**config.mk**
```make
export PLATFORM = asap7
export DESIGN_NAME = cpu_controller
export DESIGN_NICKNAME = d
export VERILOG_FILES = /design/src/rtl/cpu_pkg.sv /design/src/rtl/cpu_controller_decoder.sv /design/src/rtl/cpu_controller.sv
export SDC_FILE = /design/constraint.sdc
export NUM_CORES = 1
export LEC_CHECK = 0
export BUFFER_PORTS_ARGS = -buffer_cell BUFx2_ASAP7_75t_R
export CAP_MARGIN = 20
export CORE_ASPECT_RATIO = 1.2
export CORE_UTILIZATION = 46
export CORNER = TC
export CTS_CLUSTER_SIZE = 10
export DETAILED_ROUTE_END_ITERATION = 10
export PLACE_DENSITY = 0.79
export SLEW_MARGIN = 10
export SYNTH_ARGS = -nofsm -noshare
export SYNTH_HDL_FRONTEND = slang
export SYNTH_SLANG_ARGS = --single-unit
```
**constraint.sdc**
```tcl
# times in ps, capacitances in fF
create_clock -name clk -period 261 [get_ports clk]
set_input_delay 26.1 -clock clk [delete_from_list [all_inputs] [get_ports clk]]
set_output_delay 26.1 -clock clk [all_outputs]
set_load 5 [all_outputs]
```
**src/rtl/cpu_pkg.sv**
```systemverilog
// Shared types and encodings for the 16-bit RISC sequencing controller.
// States, opcode fields, datapath select codes and instruction classes.
package cpu_pkg;

  typedef enum logic [3:0] {
    S_FETCH,
    S_DECODE,
    S_GET_A,
    S_GET_B,
    S_EXEC,
    S_WB,
    S_WB_IMM,
    S_ADDR,
    S_LATCH_DA,
    S_MEM_RD,
    S_WB_MEM,
    S_GET_RD,
    S_PASS,
    S_MEM_WR,
    S_HALT
  } state_t;

  typedef enum logic [3:0] {
    C_ILL,
    C_MOVI,
    C_MOVR,
    C_MVN,
    C_ADD,
    C_CMP,
    C_AND,
    C_LDR,
    C_STR,
    C_HALT,
    C_BR
  } iclass_t;

  localparam logic [2:0] OPC_BR   = 3'b001;
  localparam logic [2:0] OPC_LDR  = 3'b011;
  localparam logic [2:0] OPC_STR  = 3'b100;
  localparam logic [2:0] OPC_ALU  = 3'b101;
  localparam logic [2:0] OPC_MOV  = 3'b110;
  localparam logic [2:0] OPC_HALT = 3'b111;

  localparam logic [1:0] OP_ADD = 2'b00;
  localparam logic [1:0] OP_CMP = 2'b01;
  localparam logic [1:0] OP_AND = 2'b10;
  localparam logic [1:0] OP_MVN = 2'b11;
  localparam logic [1:0] OP_IMM = 2'b10;

  localparam logic [1:0] ALU_ADD = 2'b00;
  localparam logic [1:0] ALU_SUB = 2'b01;
  localparam logic [1:0] ALU_AND = 2'b10;
  localparam logic [1:0] ALU_MVN = 2'b11;

  localparam logic [1:0] WBS_C   = 2'b00;
  localparam logic [1:0] WBS_PC  = 2'b01;
  localparam logic [1:0] WBS_IMM = 2'b10;
  localparam logic [1:0] WBS_MEM = 2'b11;

  localparam logic [1:0] MEM_NONE  = 2'b00;
  localparam logic [1:0] MEM_READ  = 2'b01;
  localparam logic [1:0] MEM_WRITE = 2'b10;

endpackage

```
**src/rtl/cpu_controller_decoder.sv**
```systemverilog
// Combinational IR field split, immediate sign-extension, class decode.
// Branch class exists only when CPU_CTRL_BRANCH_EN is defined.
module instr_decoder
  import cpu_pkg::*;
(
  input  logic [15:0] ir,
  output logic [2:0]  rn,
  output logic [2:0]  rd,
  output logic [2:0]  rm,
  output logic [1:0]  op,
  output logic [1:0]  sh,
  output logic [15:0] sximm5,
  output logic [15:0] sximm8,
  output iclass_t     cls
);

  logic [2:0] opc;

  assign opc    = ir[15:13];
  assign op     = ir[12:11];
  assign rn     = ir[10:8];
  assign rd     = ir[7:5];
  assign sh     = ir[4:3];
  assign rm     = ir[2:0];
  assign sximm8 = {{8{ir[7]}}, ir[7:0]};
  assign sximm5 = {{11{ir[4]}}, ir[4:0]};

  // classify the instruction; anything unmatched is illegal
  always_comb begin
    cls = C_ILL;
    unique case (1'b1)
      opc == OPC_MOV && op == OP_IMM: cls = C_MOVI;
      opc == OPC_MOV && op == 2'b00:  cls = C_MOVR;
      opc == OPC_ALU && op == OP_ADD: cls = C_ADD;
      opc == OPC_ALU && op == OP_CMP: cls = C_CMP;
      opc == OPC_ALU && op == OP_AND: cls = C_AND;
      opc == OPC_ALU && op == OP_MVN: cls = C_MVN;
      opc == OPC_LDR && op == 2'b00:  cls = C_LDR;
      opc == OPC_STR && op == 2'b00:  cls = C_STR;
      opc == OPC_HALT:                cls = C_HALT;
`ifdef CPU_CTRL_BRANCH_EN
      opc == OPC_BR && rn <= 3'd4:    cls = C_BR;
`endif
      default:                        cls = C_ILL;
    endcase
  end

endmodule

```
**src/rtl/cpu_controller.sv**
```systemverilog
// Moore sequencer: fetch, decode, datapath control, PC and data address.
// Define CPU_CTRL_BRANCH_EN to enable opcode 001 conditional branches.
module cpu_controller
  import cpu_pkg::*;
#(
  parameter logic [7:0] RESET_PC = 8'h00
) (
  input  logic        clk,
  input  logic        rst_n,
  input  logic [15:0] mdata,
  input  logic        mem_ready,
  input  logic [15:0] dp_out,
  input  logic        Z_in,
  input  logic        N_in,
  input  logic        V_in,
  output logic [1:0]  mem_cmd,
  output logic [7:0]  mem_addr,
  output logic [7:0]  pc,
  output logic [1:0]  wb_sel,
  output logic [1:0]  shift_op,
  output logic [1:0]  ALU_op,
  output logic [2:0]  w_addr,
  output logic [2:0]  r_addr,
  output logic        w_en,
  output logic        en_A,
  output logic        en_B,
  output logic        en_C,
  output logic        en_status,
  output logic        sel_A,
  output logic        sel_B,
  output logic [15:0] sximm8,
  output logic [15:0] sximm5,
  output logic        halted,
  output logic        illegal
);

  state_t      state, nxt;
  logic [15:0] ir;
  logic [7:0]  pc_q;
  logic [7:0]  da;
  logic        ill;
  logic [2:0]  rn, rd, rm;
  logic [1:0]  op, sh;
  iclass_t     cls;
  logic        unused_dp;

  instr_decoder u_dec (
    .ir     (ir),
    .rn     (rn),
    .rd     (rd),
    .rm     (rm),
    .op     (op),
    .sh     (sh),
    .sximm5 (sximm5),
    .sximm8 (sximm8),
    .cls    (cls)
  );

  assign pc        = pc_q;
  assign halted    = (state == S_HALT);
  assign illegal   = ill;
  assign unused_dp = ^dp_out[15:8];

`ifdef CPU_CTRL_BRANCH_EN
  logic br_take;

  // branch condition from the datapath status register
  always_comb begin
    br_take = 1'b0;
    unique case (rn)
      3'd0:    br_take = 1'b1;
      3'd1:    br_take = Z_in;
      3'd2:    br_take = !Z_in;
      3'd3:    br_take = N_in != V_in;
      3'd4:    br_take = (N_in != V_in) || Z_in;
      default: br_take = 1'b0;
    endcase
  end
`else
  logic unused_flags;
  assign unused_flags = ^{Z_in, N_in, V_in};
`endif

  // state, IR, PC, data address and sticky illegal flag
  always_ff @(posedge clk or negedge rst_n) begin
    if (!rst_n) begin
      state <= S_FETCH;
      pc_q  <= RESET_PC;
      ir    <= '0;
      da    <= '0;
      ill   <= 1'b0;
    end else begin
      state <= nxt;
      if (state == S_FETCH && mem_ready) begin
        ir   <= mdata;
        pc_q <= pc_q + 8'd1;
      end
      if (state == S_LATCH_DA)
        da <= dp_out[7:0];
      if (state == S_DECODE && cls == C_ILL)
        ill <= 1'b1;
`ifdef CPU_CTRL_BRANCH_EN
      if (state == S_DECODE && cls == C_BR && br_take)
        pc_q <= pc_q + sximm8[7:0];
`endif
    end
  end

  // next state and Moore control outputs
  always_comb begin
    nxt       = state;
    mem_cmd   = MEM_NONE;
    mem_addr  = pc_q;
    wb_sel    = WBS_C;
    shift_op  = 2'b00;
    ALU_op    = ALU_ADD;
    w_addr    = 3'd0;
    r_addr    = 3'd0;
    w_en      = 1'b0;
    en_A      = 1'b0;
    en_B      = 1'b0;
    en_C      = 1'b0;
    en_status = 1'b0;
    sel_A     = 1'b0;
    sel_B     = 1'b0;
    unique case (state)
      S_FETCH: begin
        mem_cmd = rst_n ? MEM_READ : MEM_NONE;
        if (mem_ready) nxt = S_DECODE;
      end
      S_DECODE: begin
        unique case (cls)
          C_MOVI:        nxt = S_WB_IMM;
          C_MOVR, C_MVN: nxt = S_GET_B;
          C_ADD, C_CMP,
          C_AND, C_LDR,
          C_STR:         nxt = S_GET_A;
          C_BR:          nxt = S_FETCH;
          default:       nxt = S_HALT;
        endcase
      end
      S_GET_A: begin
        r_addr = rn;
        en_A   = 1'b1;
        nxt    = (cls == C_LDR || cls == C_STR) ? S_ADDR : S_GET_B;
      end
      S_GET_B: begin
        r_addr = rm;
        en_B   = 1'b1;
        nxt    = S_EXEC;
      end
      S_EXEC: begin
        shift_op = sh;
        sel_A    = (cls == C_MOVR || cls == C_MVN);
        ALU_op   = (cls == C_MOVR) ? ALU_ADD : op;
        if (cls == C_CMP) begin
          en_status = 1'b1;
          nxt       = S_FETCH;
        end else begin
          en_C = 1'b1;
          nxt  = S_WB;
        end
      end
      S_WB: begin
        w_addr = rd;
        w_en   = 1'b1;
        nxt    = S_FETCH;
      end
      S_WB_IMM: begin
        w_addr = rn;
        wb_sel = WBS_IMM;
        w_en   = 1'b1;
        nxt    = S_FETCH;
      end
      S_ADDR: begin
        sel_B = 1'b1;
        en_C  = 1'b1;
        nxt   = S_LATCH_DA;
      end
      S_LATCH_DA: nxt = (cls == C_LDR) ? S_MEM_RD : S_GET_RD;
      S_MEM_RD: begin
        mem_cmd  = MEM_READ;
        mem_addr = da;
        if (mem_ready) nxt = S_WB_MEM;
      end
      S_WB_MEM: begin
        w_addr = rd;
        wb_sel = WBS_MEM;
        w_en   = 1'b1;
        nxt    = S_FETCH;
      end
      S_GET_RD: begin
        r_addr = rd;
        en_B   = 1'b1;
        nxt    = S_PASS;
      end
      S_PASS: begin
        sel_A = 1'b1;
        en_C  = 1'b1;
        nxt   = S_MEM_WR;
      end
      S_MEM_WR: begin
        mem_cmd  = MEM_WRITE;
        mem_addr = da;
        if (mem_ready) nxt = S_FETCH;
      end
      S_HALT:  nxt = S_HALT;
      default: nxt = S_FETCH;
    endcase
  end

endmodule

```
==> qor_table.md, run 1 <==
| Parameter | This run |
|:---|:---|
| Placed wire-length estimate after detailed placement | 630 um |
| Gr ovfl total | 0 |
| Final net count | 518 |
| Syn-to-layout area delta | 60.0% |
| Die width | 10.1 um |
| Average cell area after synthesis | 0.125 um^2 |
| 1st-pass router iterations | 3 |
| Final Core Density | 0.759 |
| Sequential share of the synthesized area | 0.391 |
| DRC marker count from the first detailed-route iteration | 72 |
| Total inserted antenna cells | 0 |
| Dpl ws | 1.92 ps |
| Post-route DRC | 0 |
| Achievable frequency | 3.25 GHz |
| End point of the critical path | w_addr[0] |
| GR Util All Layers | 0.0945 |
| Worst hold-check slack | 3.05 ps |
| Synth area leaders | DFFASRHQNx1_ASAP7_75t_R 39%, BUFx2_ASAP7_75t_R 9.0%, AO21x1_ASAP7_75t_R 8.5% |
| Per-cell via count in the routed design | 6.17 |
| Unique masters post-synth | 28 |
| Post-route total power | 1.72 mW |
| Post-synth top area cell | DFFASRHQNx1_ASAP7_75t_R |
| CTS tree | done |
| Final standard cell area without fillers | 57.3 um^2 |
| Skew final | 6.30 ps |
| Total negative slack | -1349 ps |
| Top Ports | 109 |
| Reg-to-Reg Start | state[2]$_DFFE_PN0P_ |
| Portion of synthesized cell area occupied by the leading cell type | 0.391 |
| Root buf cell | BUFx2_ASAP7_75t_R |
| Number of slew-limit violations in the final report | 0 |
| RR Endpoint | pc[6]$_DFFE_PN0P_ |
| First-pass GRT wire length | 1.44 mm |
| Sink count of the clock tree | 37 |
| Final Hold Fails | 0 |
| Total routed wirelength | 1.04 mm |
| GP Congestion | 0.556 |
| Final min period | 308 ps |
| Highest-count cells in the layout ignoring fill and taps | 113 x BUFx2_ASAP7_75t_R, 55 x BUFx3_ASAP7_75t_R, 37 x DFFASRHQNx1_ASAP7_75t_R, 37 x TIEHIx1_ASAP7_75t_R, 35 x AO21x1_ASAP7_75t_R |
| Final number of setup-violating endpoints | 50 |
| Violations in the final reports | setup timing |
| Die Footprint | 117 um^2 |
| Routed len/inst | 1.88 um |
| Crit Path Category | flip-flop to output port |
| CTS Buffer Depth | 2 |
| R2R Setup Slk | -40 ps |
| Synth Register Bits | 37 |
| Result of the run | complete, but fails checks |
| Number of cells in the finished layout apart from fillers | 551 |
| Beginning of the critical path | state[3]$_DFFE_PN0P_ |
| Leak Pwr | 54.7 nW |
| Count of H-tree levels built during CTS | 2 |
| Largest driver fanout on the critical path | 8 |
| Kind of start point of the critical path | flip-flop |
| Routed vias | 3400 |
| Placement Cell Area | 45.3 um^2 |
| Antenna Violating Nets Remaining | 0 |
| Hold Path Stages | 3 |
| Highest ir drop seen on vdd | 0.00702 V |
| Vias in the first global route | 3134 |
| Post-route fraction of the period consumed by the critical path | 1.18 |
| Number of CTS-inserted buffers | 5 |
| Setup repair after global routing missed its margin | true |
| Worst-Skew Late Latency | 56 ps |
| Maximum number of pins on one net before global-route repair | 38 |
| Initial standard-cell utilization of the core | 0.475 |
| Pin slew with the least headroom to its limit | 113 ps |
| Max Cap Violations | 0 |
| P per Cell Area | 29900 mW/mm^2 |
| Post-synthesis instance area | 35.8 um^2 |
| Critical Path RT | 235 ps |
| Number of cells produced by synthesis | 287 |
| Cell row count | 35 |
| Worst Setup End Kind | output port |
| Layout fillers | 322 |
| Fraction of final layout cells sized beyond drive strength 1 | 0.586 |
| Clk slew on worst S/H paths | 41 ps |
| Number of instances in the placed design | 464 |
| Die Y-Extent | 11.7 um |
| IO buf count | 97 |
| Count of synthesis-stage warnings from yosys | 1 |
| Arrival time reported for the critical path endpoint | 281 ps |
| Depth of the most critical reg-to-reg path | 9 |
| Max transition margin | 0.646 |
| Area of the core region | 75.5 um^2 |
| Most common cell after layout, fill and taps aside | BUFx2_ASAP7_75t_R |
| Post-layout worst setup margin | -46.5 ps |
| Class of the tightest hold or removal check | input pin to flip-flop |
layer usage:
layer | vias up | routed length (um) | GRT usage
M1 | 1256 | - | -
M2 | 1792 | 314 | 0.180
M3 | 297 | 536 | 0.206
M4 | 55 | 150 | 0.0493
M5 | 0 | 36 | 0.0245
M6 | 0 | 0 | 0
M7 | - | 0 | 0
synth_stat cells:
master,number
BUFx2_ASAP7_75t_R,44
DFFASRHQNx1_ASAP7_75t_R,37
AO21x1_ASAP7_75t_R,35
INVx1_ASAP7_75t_R,30
AND2x2_ASAP7_75t_R,24
NOR2x1_ASAP7_75t_R,24
NAND2x1_ASAP7_75t_R,21
OA21x2_ASAP7_75t_R,11
OR3x1_ASAP7_75t_R,8
AND3x1_ASAP7_75t_R,7
OAI22x1_ASAP7_75t_R,6
OR4x1_ASAP7_75t_R,6
BUFx3_ASAP7_75t_R,5
XNOR2x2_ASAP7_75t_R,5
AND4x1_ASAP7_75t_R,4
AO32x1_ASAP7_75t_R,3
AOI22x1_ASAP7_75t_R,3
AOI21x1_ASAP7_75t_R,2
OA211x2_ASAP7_75t_R,2
OR2x2_ASAP7_75t_R,2
AND5x1_ASAP7_75t_R,1
AND5x2_ASAP7_75t_R,1
AO22x1_ASAP7_75t_R,1
AOI211x1_ASAP7_75t_R,1
OA33x2_ASAP7_75t_R,1
OAI21x1_ASAP7_75t_R,1
TIEHIx1_ASAP7_75t_R,1
XNOR2x1_ASAP7_75t_R,1
cell families (layout without fill, tap and decap cells):
| family | after synthesis | after routing | synth area share |
|---|---|---|---|
| flops | 37 | 37 | 0.391 |
| buf+inv | 79 | 237 | 0.138 |
| compound gates | 66 | 66 | 0.192 |
| other cells | 1 | 37 | 0.00122 |
| simple gates | 98 | 98 | 0.250 |
| xor+xnor | 6 | 6 | 0.0273 |
worst min path at each step:
stage	start	endpoint	slack, ps
2_1_floorplan	rst_n	da[0]$_DFFE_PN0P_	5
3_3_place_gp	mdata[12]	ir[12]$_DFFE_PN0P_	51
3_5_place_dp	mdata[12]	ir[12]$_DFFE_PN0P_	51
4_1_cts	mdata[6]	ir[6]$_DFFE_PN0P_	0.4
5_1_grt	dp_out[4]	da[4]$_DFFE_PN0P_	0.4
6_report	dp_out[2]	da[2]$_DFFE_PN0P_	3
critical path: stages, from the launching register on:
cell,delay (ps)
DFFASRHQNx1_ASAP7_75t_R,71
BUFx3_ASAP7_75t_R,30
BUFx6f_ASAP7_75t_R,22
OR3x1_ASAP7_75t_R,36
INVx2_ASAP7_75t_R,14
AO32x2_ASAP7_75t_R,31
BUFx6f_ASAP7_75t_R,20
sequential cells by signal, summed over array words and instances (netlist names):
signal   count
ir          16
da           8
pc           8
state        4
illegal      1
power breakdown:
part | switching (mW) | leakage, nW | internal, mW
clock | 0.0648 | 0.904 | 0.0402
sequential | 0.0750 | 6.31 | 0.264
combinational | 0.667 | 47.4 | 0.604
total | 0.807 | 54.7 | 0.908
layout make-up:
class                   count  area, um^2  share of cell area
multi-input cells         170        18.9               0.330
well taps                  70        2.04              0.0356
inverters                  30        1.46              0.0254
repair buffers            199        18.5               0.323
clock buffers               6       0.569             0.00992
tie cells                  37        1.62              0.0282
flip-flops and latches     37        14.0               0.245
clock inverters             2       0.204             0.00356
what timing repair did:
item                                    CTS  global route
setup buffers                            24            16
resized for setup                        89            43
endpoints found under the setup margin   30            49
pin swaps                                13            19
cloned                                    3             3
hold buffers                             23            12
hold endpoints to repair                 36            12
No activity file was read; power rests on OpenSTA's default activity.
==> run 2: changes to the inputs <==
==> constraint.sdc (replaced) <==
# times in ps, capacitances in fF
create_clock -name clk -period 250 [get_ports clk]
set_input_delay 25 -clock clk [delete_from_list [all_inputs] [get_ports clk]]
set_output_delay 25 -clock clk [all_outputs]
set_load 5 [all_outputs]
==> qor_table.md, run 2 (synthesis results as in run 1) <==
| Parameter | This run | vs previous |
|:---|:---|:---|
| Highest-count cells in the layout ignoring fill and taps | 100 x BUFx2_ASAP7_75t_R, 53 x BUFx3_ASAP7_75t_R, 37 x DFFASRHQNx1_ASAP7_75t_R, 37 x TIEHIx1_ASAP7_75t_R |  |
| Count of H-tree levels built during CTS | 2 | unchanged |
| Number of slew-limit violations in the final report | 0 | unchanged |
| Skew final | 5.30 ps | -0.999 ps |
| Per-cell via count in the routed design | 6.10 | -1.1% |
| Total routed wirelength | 995 um | -4.1% |
| Max Cap Violations | 0 | unchanged |
| Final Core Density | 0.744 | -0.0151 |
| Area of the core region | 75.5 um^2 | unchanged |
| Highest ir drop seen on vdd | 0.00826 V | +18% |
| Placement Cell Area | 46.2 um^2 | +2.0% |
| Most crowded layer after global routing | M3 |  |
| IO buf count | 97 | unchanged |
| Final net count | 507 | -2.1% |
| Setup repair after global routing missed its margin | true |  |
| Crit Path Category | flip-flop to output port |  |
| Achievable frequency | 3.33 GHz |  |
| Result of the run | complete, but fails checks |  |
| Post-route total power | 1.77 mW | +3.2% |
| Post-route fraction of the period consumed by the critical path | 1.20 |  |
| Most common cell after layout, fill and taps aside | BUFx2_ASAP7_75t_R |  |
| Root buf cell | BUFx2_ASAP7_75t_R |  |
| Register Area | 14.0 um^2 | unchanged |
| Violations in the final reports | setup timing |  |
| Top Ports | 109 | unchanged |
| Initial standard-cell utilization of the core | 0.475 | unchanged |
| Final Hold Fails | 0 | unchanged |
| Kind of start point of the critical path | flip-flop |  |
| Max FFs per register | 16 | unchanged |
| Routed len/inst | 1.85 um | -1.9% |
| Global-route M3 utilization | 0.205 | -0.000529 |
| Worst Setup End Kind | output port |  |
| Worst-Skew Late Latency | 53 ps | -2 ps |
| Leak Pwr | 53.4 nW | -2.3% |
| Arrival time reported for the critical path endpoint | 276 ps | -6 ps |
| Final number of setup-violating endpoints | 42 | -16% |
| Maximum number of pins on one net before global-route repair | 38 | unchanged |
| Cell row count | 35 | unchanged |
| Routed M4 length | 132 um | -12% |
| Placed wire-length estimate after detailed placement | 656 um | +4.1% |
| Final standard cell area without fillers | 56.2 um^2 | -2.0% |
| Fraction of final layout cells sized beyond drive strength 1 | 0.588 | +0.00221 |
| Routed vias | 3289 | -3.3% |
| Antenna Violating Nets Remaining | 0 | unchanged |
| Final min period | 301 ps |  |
| Register containing the most flip-flops in the final layout | ir |  |
| Post-route DRC | 0 | unchanged |
| M3 WL | 514 um | -4.1% |
| Clk slew on worst S/H paths | 36 ps | -5 ps |
| Die Footprint | 117 um^2 | unchanged |
| CTS tree | done |  |
| Total negative slack | -1375 ps | -26.0 ps |
| M2 layer wirelength in the final routing | 309 um | -1.6% |
| Area taken by multi-input logic gates | 18.5 um^2 | -2.3% |
| Vias in the first global route | 3074 | -1.9% |
| Pin slew with the least headroom to its limit | 118 ps | +5.09 ps |
| Max transition margin | 0.630 | -0.0159 |
| Die Y-Extent | 11.7 um | unchanged |
| Sink count of the clock tree | 37 | unchanged |
| Syn-to-layout area delta | 56.8% |  |
| Critical Path RT | 225 ps | -10 ps |
| Die width | 10.1 um | unchanged |
| P per Cell Area | 31500 mW/mm^2 | +5.3% |
| DRC marker count from the first detailed-route iteration | 57 | -21% |
| Number of CTS-inserted buffers | 5 | unchanged |
| Post-layout worst setup margin | -50.5 ps | -4.02 ps |
| GR Util All Layers | 0.0959 | +0.00140 |
| M2 track demand over resource in global routing | 0.186 | +0.00537 |
| 1st-pass router iterations | 2 | -1 |
| Class of the tightest hold or removal check | input pin to flip-flop |  |
| Worst hold-check slack | 3.64 ps | +0.589 ps |
| First-pass GRT wire length | 1.44 mm | +0.14% |
| Largest driver fanout on the critical path | 5 | -3 |
| Gr ovfl total | 0 | unchanged |
| M4 layer usage reported by global route | 0.0472 | -0.00211 |
| Total inserted antenna cells | 0 | unchanged |
| GP Congestion | 0.545 | -2.1% |
| CTS Buffer Depth | 2 | unchanged |
| Layout fillers | 312 | -3.1% |
==> run 2: layer usage <==
metal | vias to the layer above | share of wire
M7 | - | 0
M2 | 1728 | 0.31
M4 | 47 | 0.13
M6 | 0 | 0
M3 | 280 | 0.52
M1 | 1234 | -
M5 | 0 | 0.038
==> run 2: per-stage QoR <==
| stage | worst slack [ps] | instances |
|---|---|---|
| CTS | -44.4 | 513 |
| floorplan | -9.60 | 323 |
| finish | -50.5 | 539 |
| detailed placement | -4.71 | 470 |
| global placement | -2.60 | 470 |
| global route | -59.4 | 539 |
==> run 2: final cells by class <==
| type | instances | area share |
|---|---|---|
| clock inverters | 1 | 0.00156 |
| flip-flops and latches | 37 | 0.250 |
| inverters | 30 | 0.0262 |
| repair buffers | 188 | 0.319 |
| tie cells | 37 | 0.0288 |
| clock buffers | 6 | 0.00960 |
| well taps | 70 | 0.0363 |
| multi-input cells | 170 | 0.328 |
==> run 2: worst paths after layout <==
path	start	end	slack (ps)	cells past startpoint
max	state[0]$_DFFE_PN0P_	w_addr[1]	-51	6
min	mdata[8]	ir[8]$_DFFE_PN0P_	4	3
max reg2reg	state[2]$_DFFE_PN0P_	pc[6]$_DFFE_PN0P_	-28	8
min reg2reg	illegal$_DFFE_PN0P_	illegal$_DFFE_PN0P_	55	1
max in group asynchronous	rst_n	state[0]$_DFFE_PN0P_	197	3
min in group asynchronous	rst_n	da[3]$_DFFE_PN0P_	15	3
==> run 2: worst max-delay path, cell delays in order, from the launching register on <==
cell and delay (ps):
DFFASRHQNx1_ASAP7_75t_R 78, BUFx6f_ASAP7_75t_R 31, NAND2x2_ASAP7_75t_R 14, OR3x1_ASAP7_75t_R 23, INVx2_ASAP7_75t_R 13, AO32x2_ASAP7_75t_R 39, BUFx6f_ASAP7_75t_R 21
==> run 2: what timing repair did <==
action,in CTS,in global routing
resized for setup,75,51
setup endpoints to repair,33,52
hold buffers,13,15
cloned,3,1
setup buffers,20,11
endpoints found under the hold margin,13,15
pin swaps,15,26
==> run 2: where the power goes <==
part / leakage, nW / switching, mW / internal [mW]
clock: 0.682 / 0.0593 / 0.0358
combinational: 46.4 / 0.689 / 0.626
sequential: 6.31 / 0.0844 / 0.276
==> run 3: changes to the inputs <==
--- a/config.mk
+++ b/config.mk
@@ -8,11 +8,12 @@
 export BUFFER_PORTS_ARGS = -buffer_cell BUFx2_ASAP7_75t_R
 export CAP_MARGIN = 20
 export CORE_ASPECT_RATIO = 1.2
-export CORE_UTILIZATION = 46
+export CORE_UTILIZATION = 51
 export CORNER = TC
 export CTS_CLUSTER_SIZE = 10
 export DETAILED_ROUTE_END_ITERATION = 10
-export PLACE_DENSITY = 0.79
+export PLACE_DENSITY = 0.83
+export SKIP_CTS_REPAIR_TIMING = 1
 export SLEW_MARGIN = 10
 export SYNTH_ARGS = -nofsm -noshare
 export SYNTH_HDL_FRONTEND = slang
==> constraint.sdc (replaced) <==
# times in ps, capacitances in fF
create_clock -name clk -period 320 [get_ports clk]
set_input_delay 32 -clock clk [delete_from_list [all_inputs] [get_ports clk]]
set_output_delay 32 -clock clk [all_outputs]
set_load 5 [all_outputs]
==> qor_table.md, run 3 (synthesis results as in run 1) <==
| Parameter | This run | vs previous |
|:---|:---|:---|
| Result of the run | complete, no violations |  |
| Switching fraction of total power | 0.494 | +0.0235 |
| Post-route DRC | 0 | unchanged |
| Die Y-Extent | 11.2 um | -4.2% |
| Sequential group share of total power | 0.236 | +0.032 |
| Placed wire-length estimate after detailed placement | 597 um | -8.9% |
| Total negative slack | 0 ps | +1375 ps |
| Total inserted antenna cells | 0 | unchanged |
| Number of CTS-inserted buffers | 5 | unchanged |
| CP cell instances | BUFx6f -> NAND2x2 -> OR3x2 -> NOR2x1 -> AO21x1 -> BUFx3 |  |
| Reg-to-Reg Start | state[2]$_DFFE_PN0P_ |  |
| CP max-delay cell | DFFASRHQNx1_ASAP7_75t_R |  |
| Critical Path RT | 288 ps | +63 ps |
| GP Congestion | 0.528 | -3.1% |
| DRC marker count from the first detailed-route iteration | 61 | +7.0% |
| Class of the tightest hold or removal check | input pin to async pin |  |
| Register containing the most flip-flops in the final layout | ir |  |
| P per Cell Area | 24700 mW/mm^2 | -22% |
| Number of instances in the placed design | 448 | -4.7% |
| Largest driver fanout on the critical path | 7 | +2 |
| Sink count of the clock tree | 37 | unchanged |
| Gr ovfl total | 0 | unchanged |
| Top Ports | 109 | unchanged |
| Total routed wirelength | 803 um | -19% |
| Maximum number of pins on one net before global-route repair | 38 | unchanged |
| Int Pwr | 0.598 mW | -36% |
| Crit Path Category | flip-flop to output port |  |
| Final Hold Fails | 0 | unchanged |
| Routed len/inst | 1.65 um | -11% |
| Worst hold-check slack | 6.35 ps | +2.71 ps |
| Kind of start point of the critical path | flip-flop |  |
| Post-route fraction of the period consumed by the critical path | 1.00 |  |
| Max transition margin | 0.660 | +0.0297 |
| Pin slew with the least headroom to its limit | 109 ps | -9.50 ps |
| Clock power frac | 0.067 | +0.013 |
| Clk slew on worst S/H paths | 38 ps | +3 ps |
| Die width | 9.65 um | -4.0% |
| Worst Setup End Kind | output port |  |
| Setup repair after global routing missed its margin | true |  |
| Delay of the slowest cell on the worst path | 88 ps | +10 ps |
| Post-route total power | 1.18 mW | -33% |
| Number of cells in the finished layout apart from fillers | 487 | -9.6% |
| Most common cell after layout, fill and taps aside | BUFx2_ASAP7_75t_R |  |
| Max Cap Violations | 0 | unchanged |
| Depth of the most critical reg-to-reg path | 7 | -1 |
| IO buf count | 97 | unchanged |
| Count of H-tree levels built during CTS | 2 | unchanged |
| Final net count | 458 | -9.7% |
| CTS Buffer Depth | 2 | unchanged |
| Vias in the first global route | 2695 | -12% |
| Cell row count | 33 | -5.7% |
| CTS tree | done |  |
| Highest-count cells in the layout ignoring fill and taps | 102 x BUFx2_ASAP7_75t_R, 37 x DFFASRHQNx1_ASAP7_75t_R, 37 x TIEHIx1_ASAP7_75t_R |  |
| Final number of setup-violating endpoints | 0 | -100% |
| Arrival time reported for the critical path endpoint | 288 ps | +12 ps |
| R2R Setup Slk | 35 ps | +64 ps |
| Die Footprint | 108 um^2 | -8.0% |
| Max FFs per register | 16 | unchanged |
| Root buf cell | BUFx2_ASAP7_75t_R |  |
| First-pass GRT wire length | 1.17 mm | -18% |
| Area of the core region | 67.8 um^2 | -10% |
| Switching power total | 0.584 mW | -30% |
| Antenna Violating Nets Remaining | 0 | unchanged |
| Skew final | 5.30 ps | -0.00332 ps |
| Number of slew-limit violations in the final report | 0 | unchanged |
| Per-cell via count in the routed design | 6.06 | -0.70% |
| Highest ir drop seen on vdd | 0.00547 V | -34% |
| Final min period | 320 ps |  |
| Worst-Skew Late Latency | 55 ps | about the same |
| Achievable frequency | 3.13 GHz |  |
| Relative contribution of combinational cells to total power | 0.697 | -0.046 |
| GR Util All Layers | 0.0852 | -0.0107 |
| Initial standard-cell utilization of the core | 0.528 | +0.0537 |
| RR Endpoint | pc[7]$_DFFE_PN0P_ |  |
| Syn-to-layout area delta | 33.6% |  |
| Leak Pwr | 37.7 nW | -29% |
| Fraction of final layout cells sized beyond drive strength 1 | 0.487 | -0.102 |
| 1st-pass router iterations | 2 | unchanged |
| Routed vias | 2951 | -10% |
[run 3: worst max-delay path, delay by kind of cell, from the launching register on]
| kind | cells | cell delay (ps) |
|---|---|---|
| simple gates | 3 | 69 |
| compound gates | 1 | 18 |
| buf+inv | 2 | 56 |
| flops | 1 | 88 |
[run 3: how the worst max path moves through the flow]
stage                              start           to  slack [ps]  depth (start not counted)
floorplan           state[0]$_DFFE_PN0P_  mem_addr[6]          36                          6
CTS                 state[1]$_DFFE_PN0P_        sel_A         -38                          6
global route          ir[14]$_DFFE_PN0P_        sel_A          -5                          6
detailed placement  state[1]$_DFFE_PN0P_        sel_A          26                          6
global placement    state[1]$_DFFE_PN0P_        sel_A          26                          6
finish              state[1]$_DFFE_PN0P_        sel_A        0.05                          6
[run 3: metal layers]
layer / vias to the layer above / track usage / routed length [um]
M3: 222 / 0.175 / 406
M6: 0 / 0 / 0
M4: 46 / 0.0520 / 107
M1: 1136 / - / -
M5: 0 / 0.0351 / 39
M7: - / 0 / 0
M2: 1547 / 0.157 / 249
[run 3: cell type report]
| class | instances | area, um^2 |
|---|---|---|
| Clock inverter | 2 | 0.146 |
| Sequential cell | 37 | 14.0 |
| Multi-Input combinational cell | 170 | 17.0 |
| Tie cell | 37 | 1.62 |
| Clock buffer | 6 | 0.569 |
| Inverter | 30 | 1.40 |
| Fill cell | 367 | 20.0 |
| Timing Repair Buffer | 139 | 11.2 |
| Tap cell | 66 | 1.92 |
[run 3: metrics by stage]
stage          area, um^2   util  worst slack, ps
4_1_cts              44.4  0.655            -38.0
3_3_place_gp         43.7  0.645             26.1
5_1_grt              47.9  0.706            -4.75
2_1_floorplan        37.4      -             36.4
6_report             47.9  0.706           0.0464
3_5_place_dp         43.7  0.645             26.4
[run 3: power by group through the flow]
stage | combinational (mW) | sequential, mW | clock [mW]
finish | 0.824 | 0.278 | 0.0795
global route | 0.852 | 0.283 | 0.0833
CTS | 0.733 | 0.281 | 0.0796
detailed placement | 0.730 | 0.286 | 0
global placement | 0.725 | 0.284 | 0
floorplan | 0.633 | 0.274 | 0
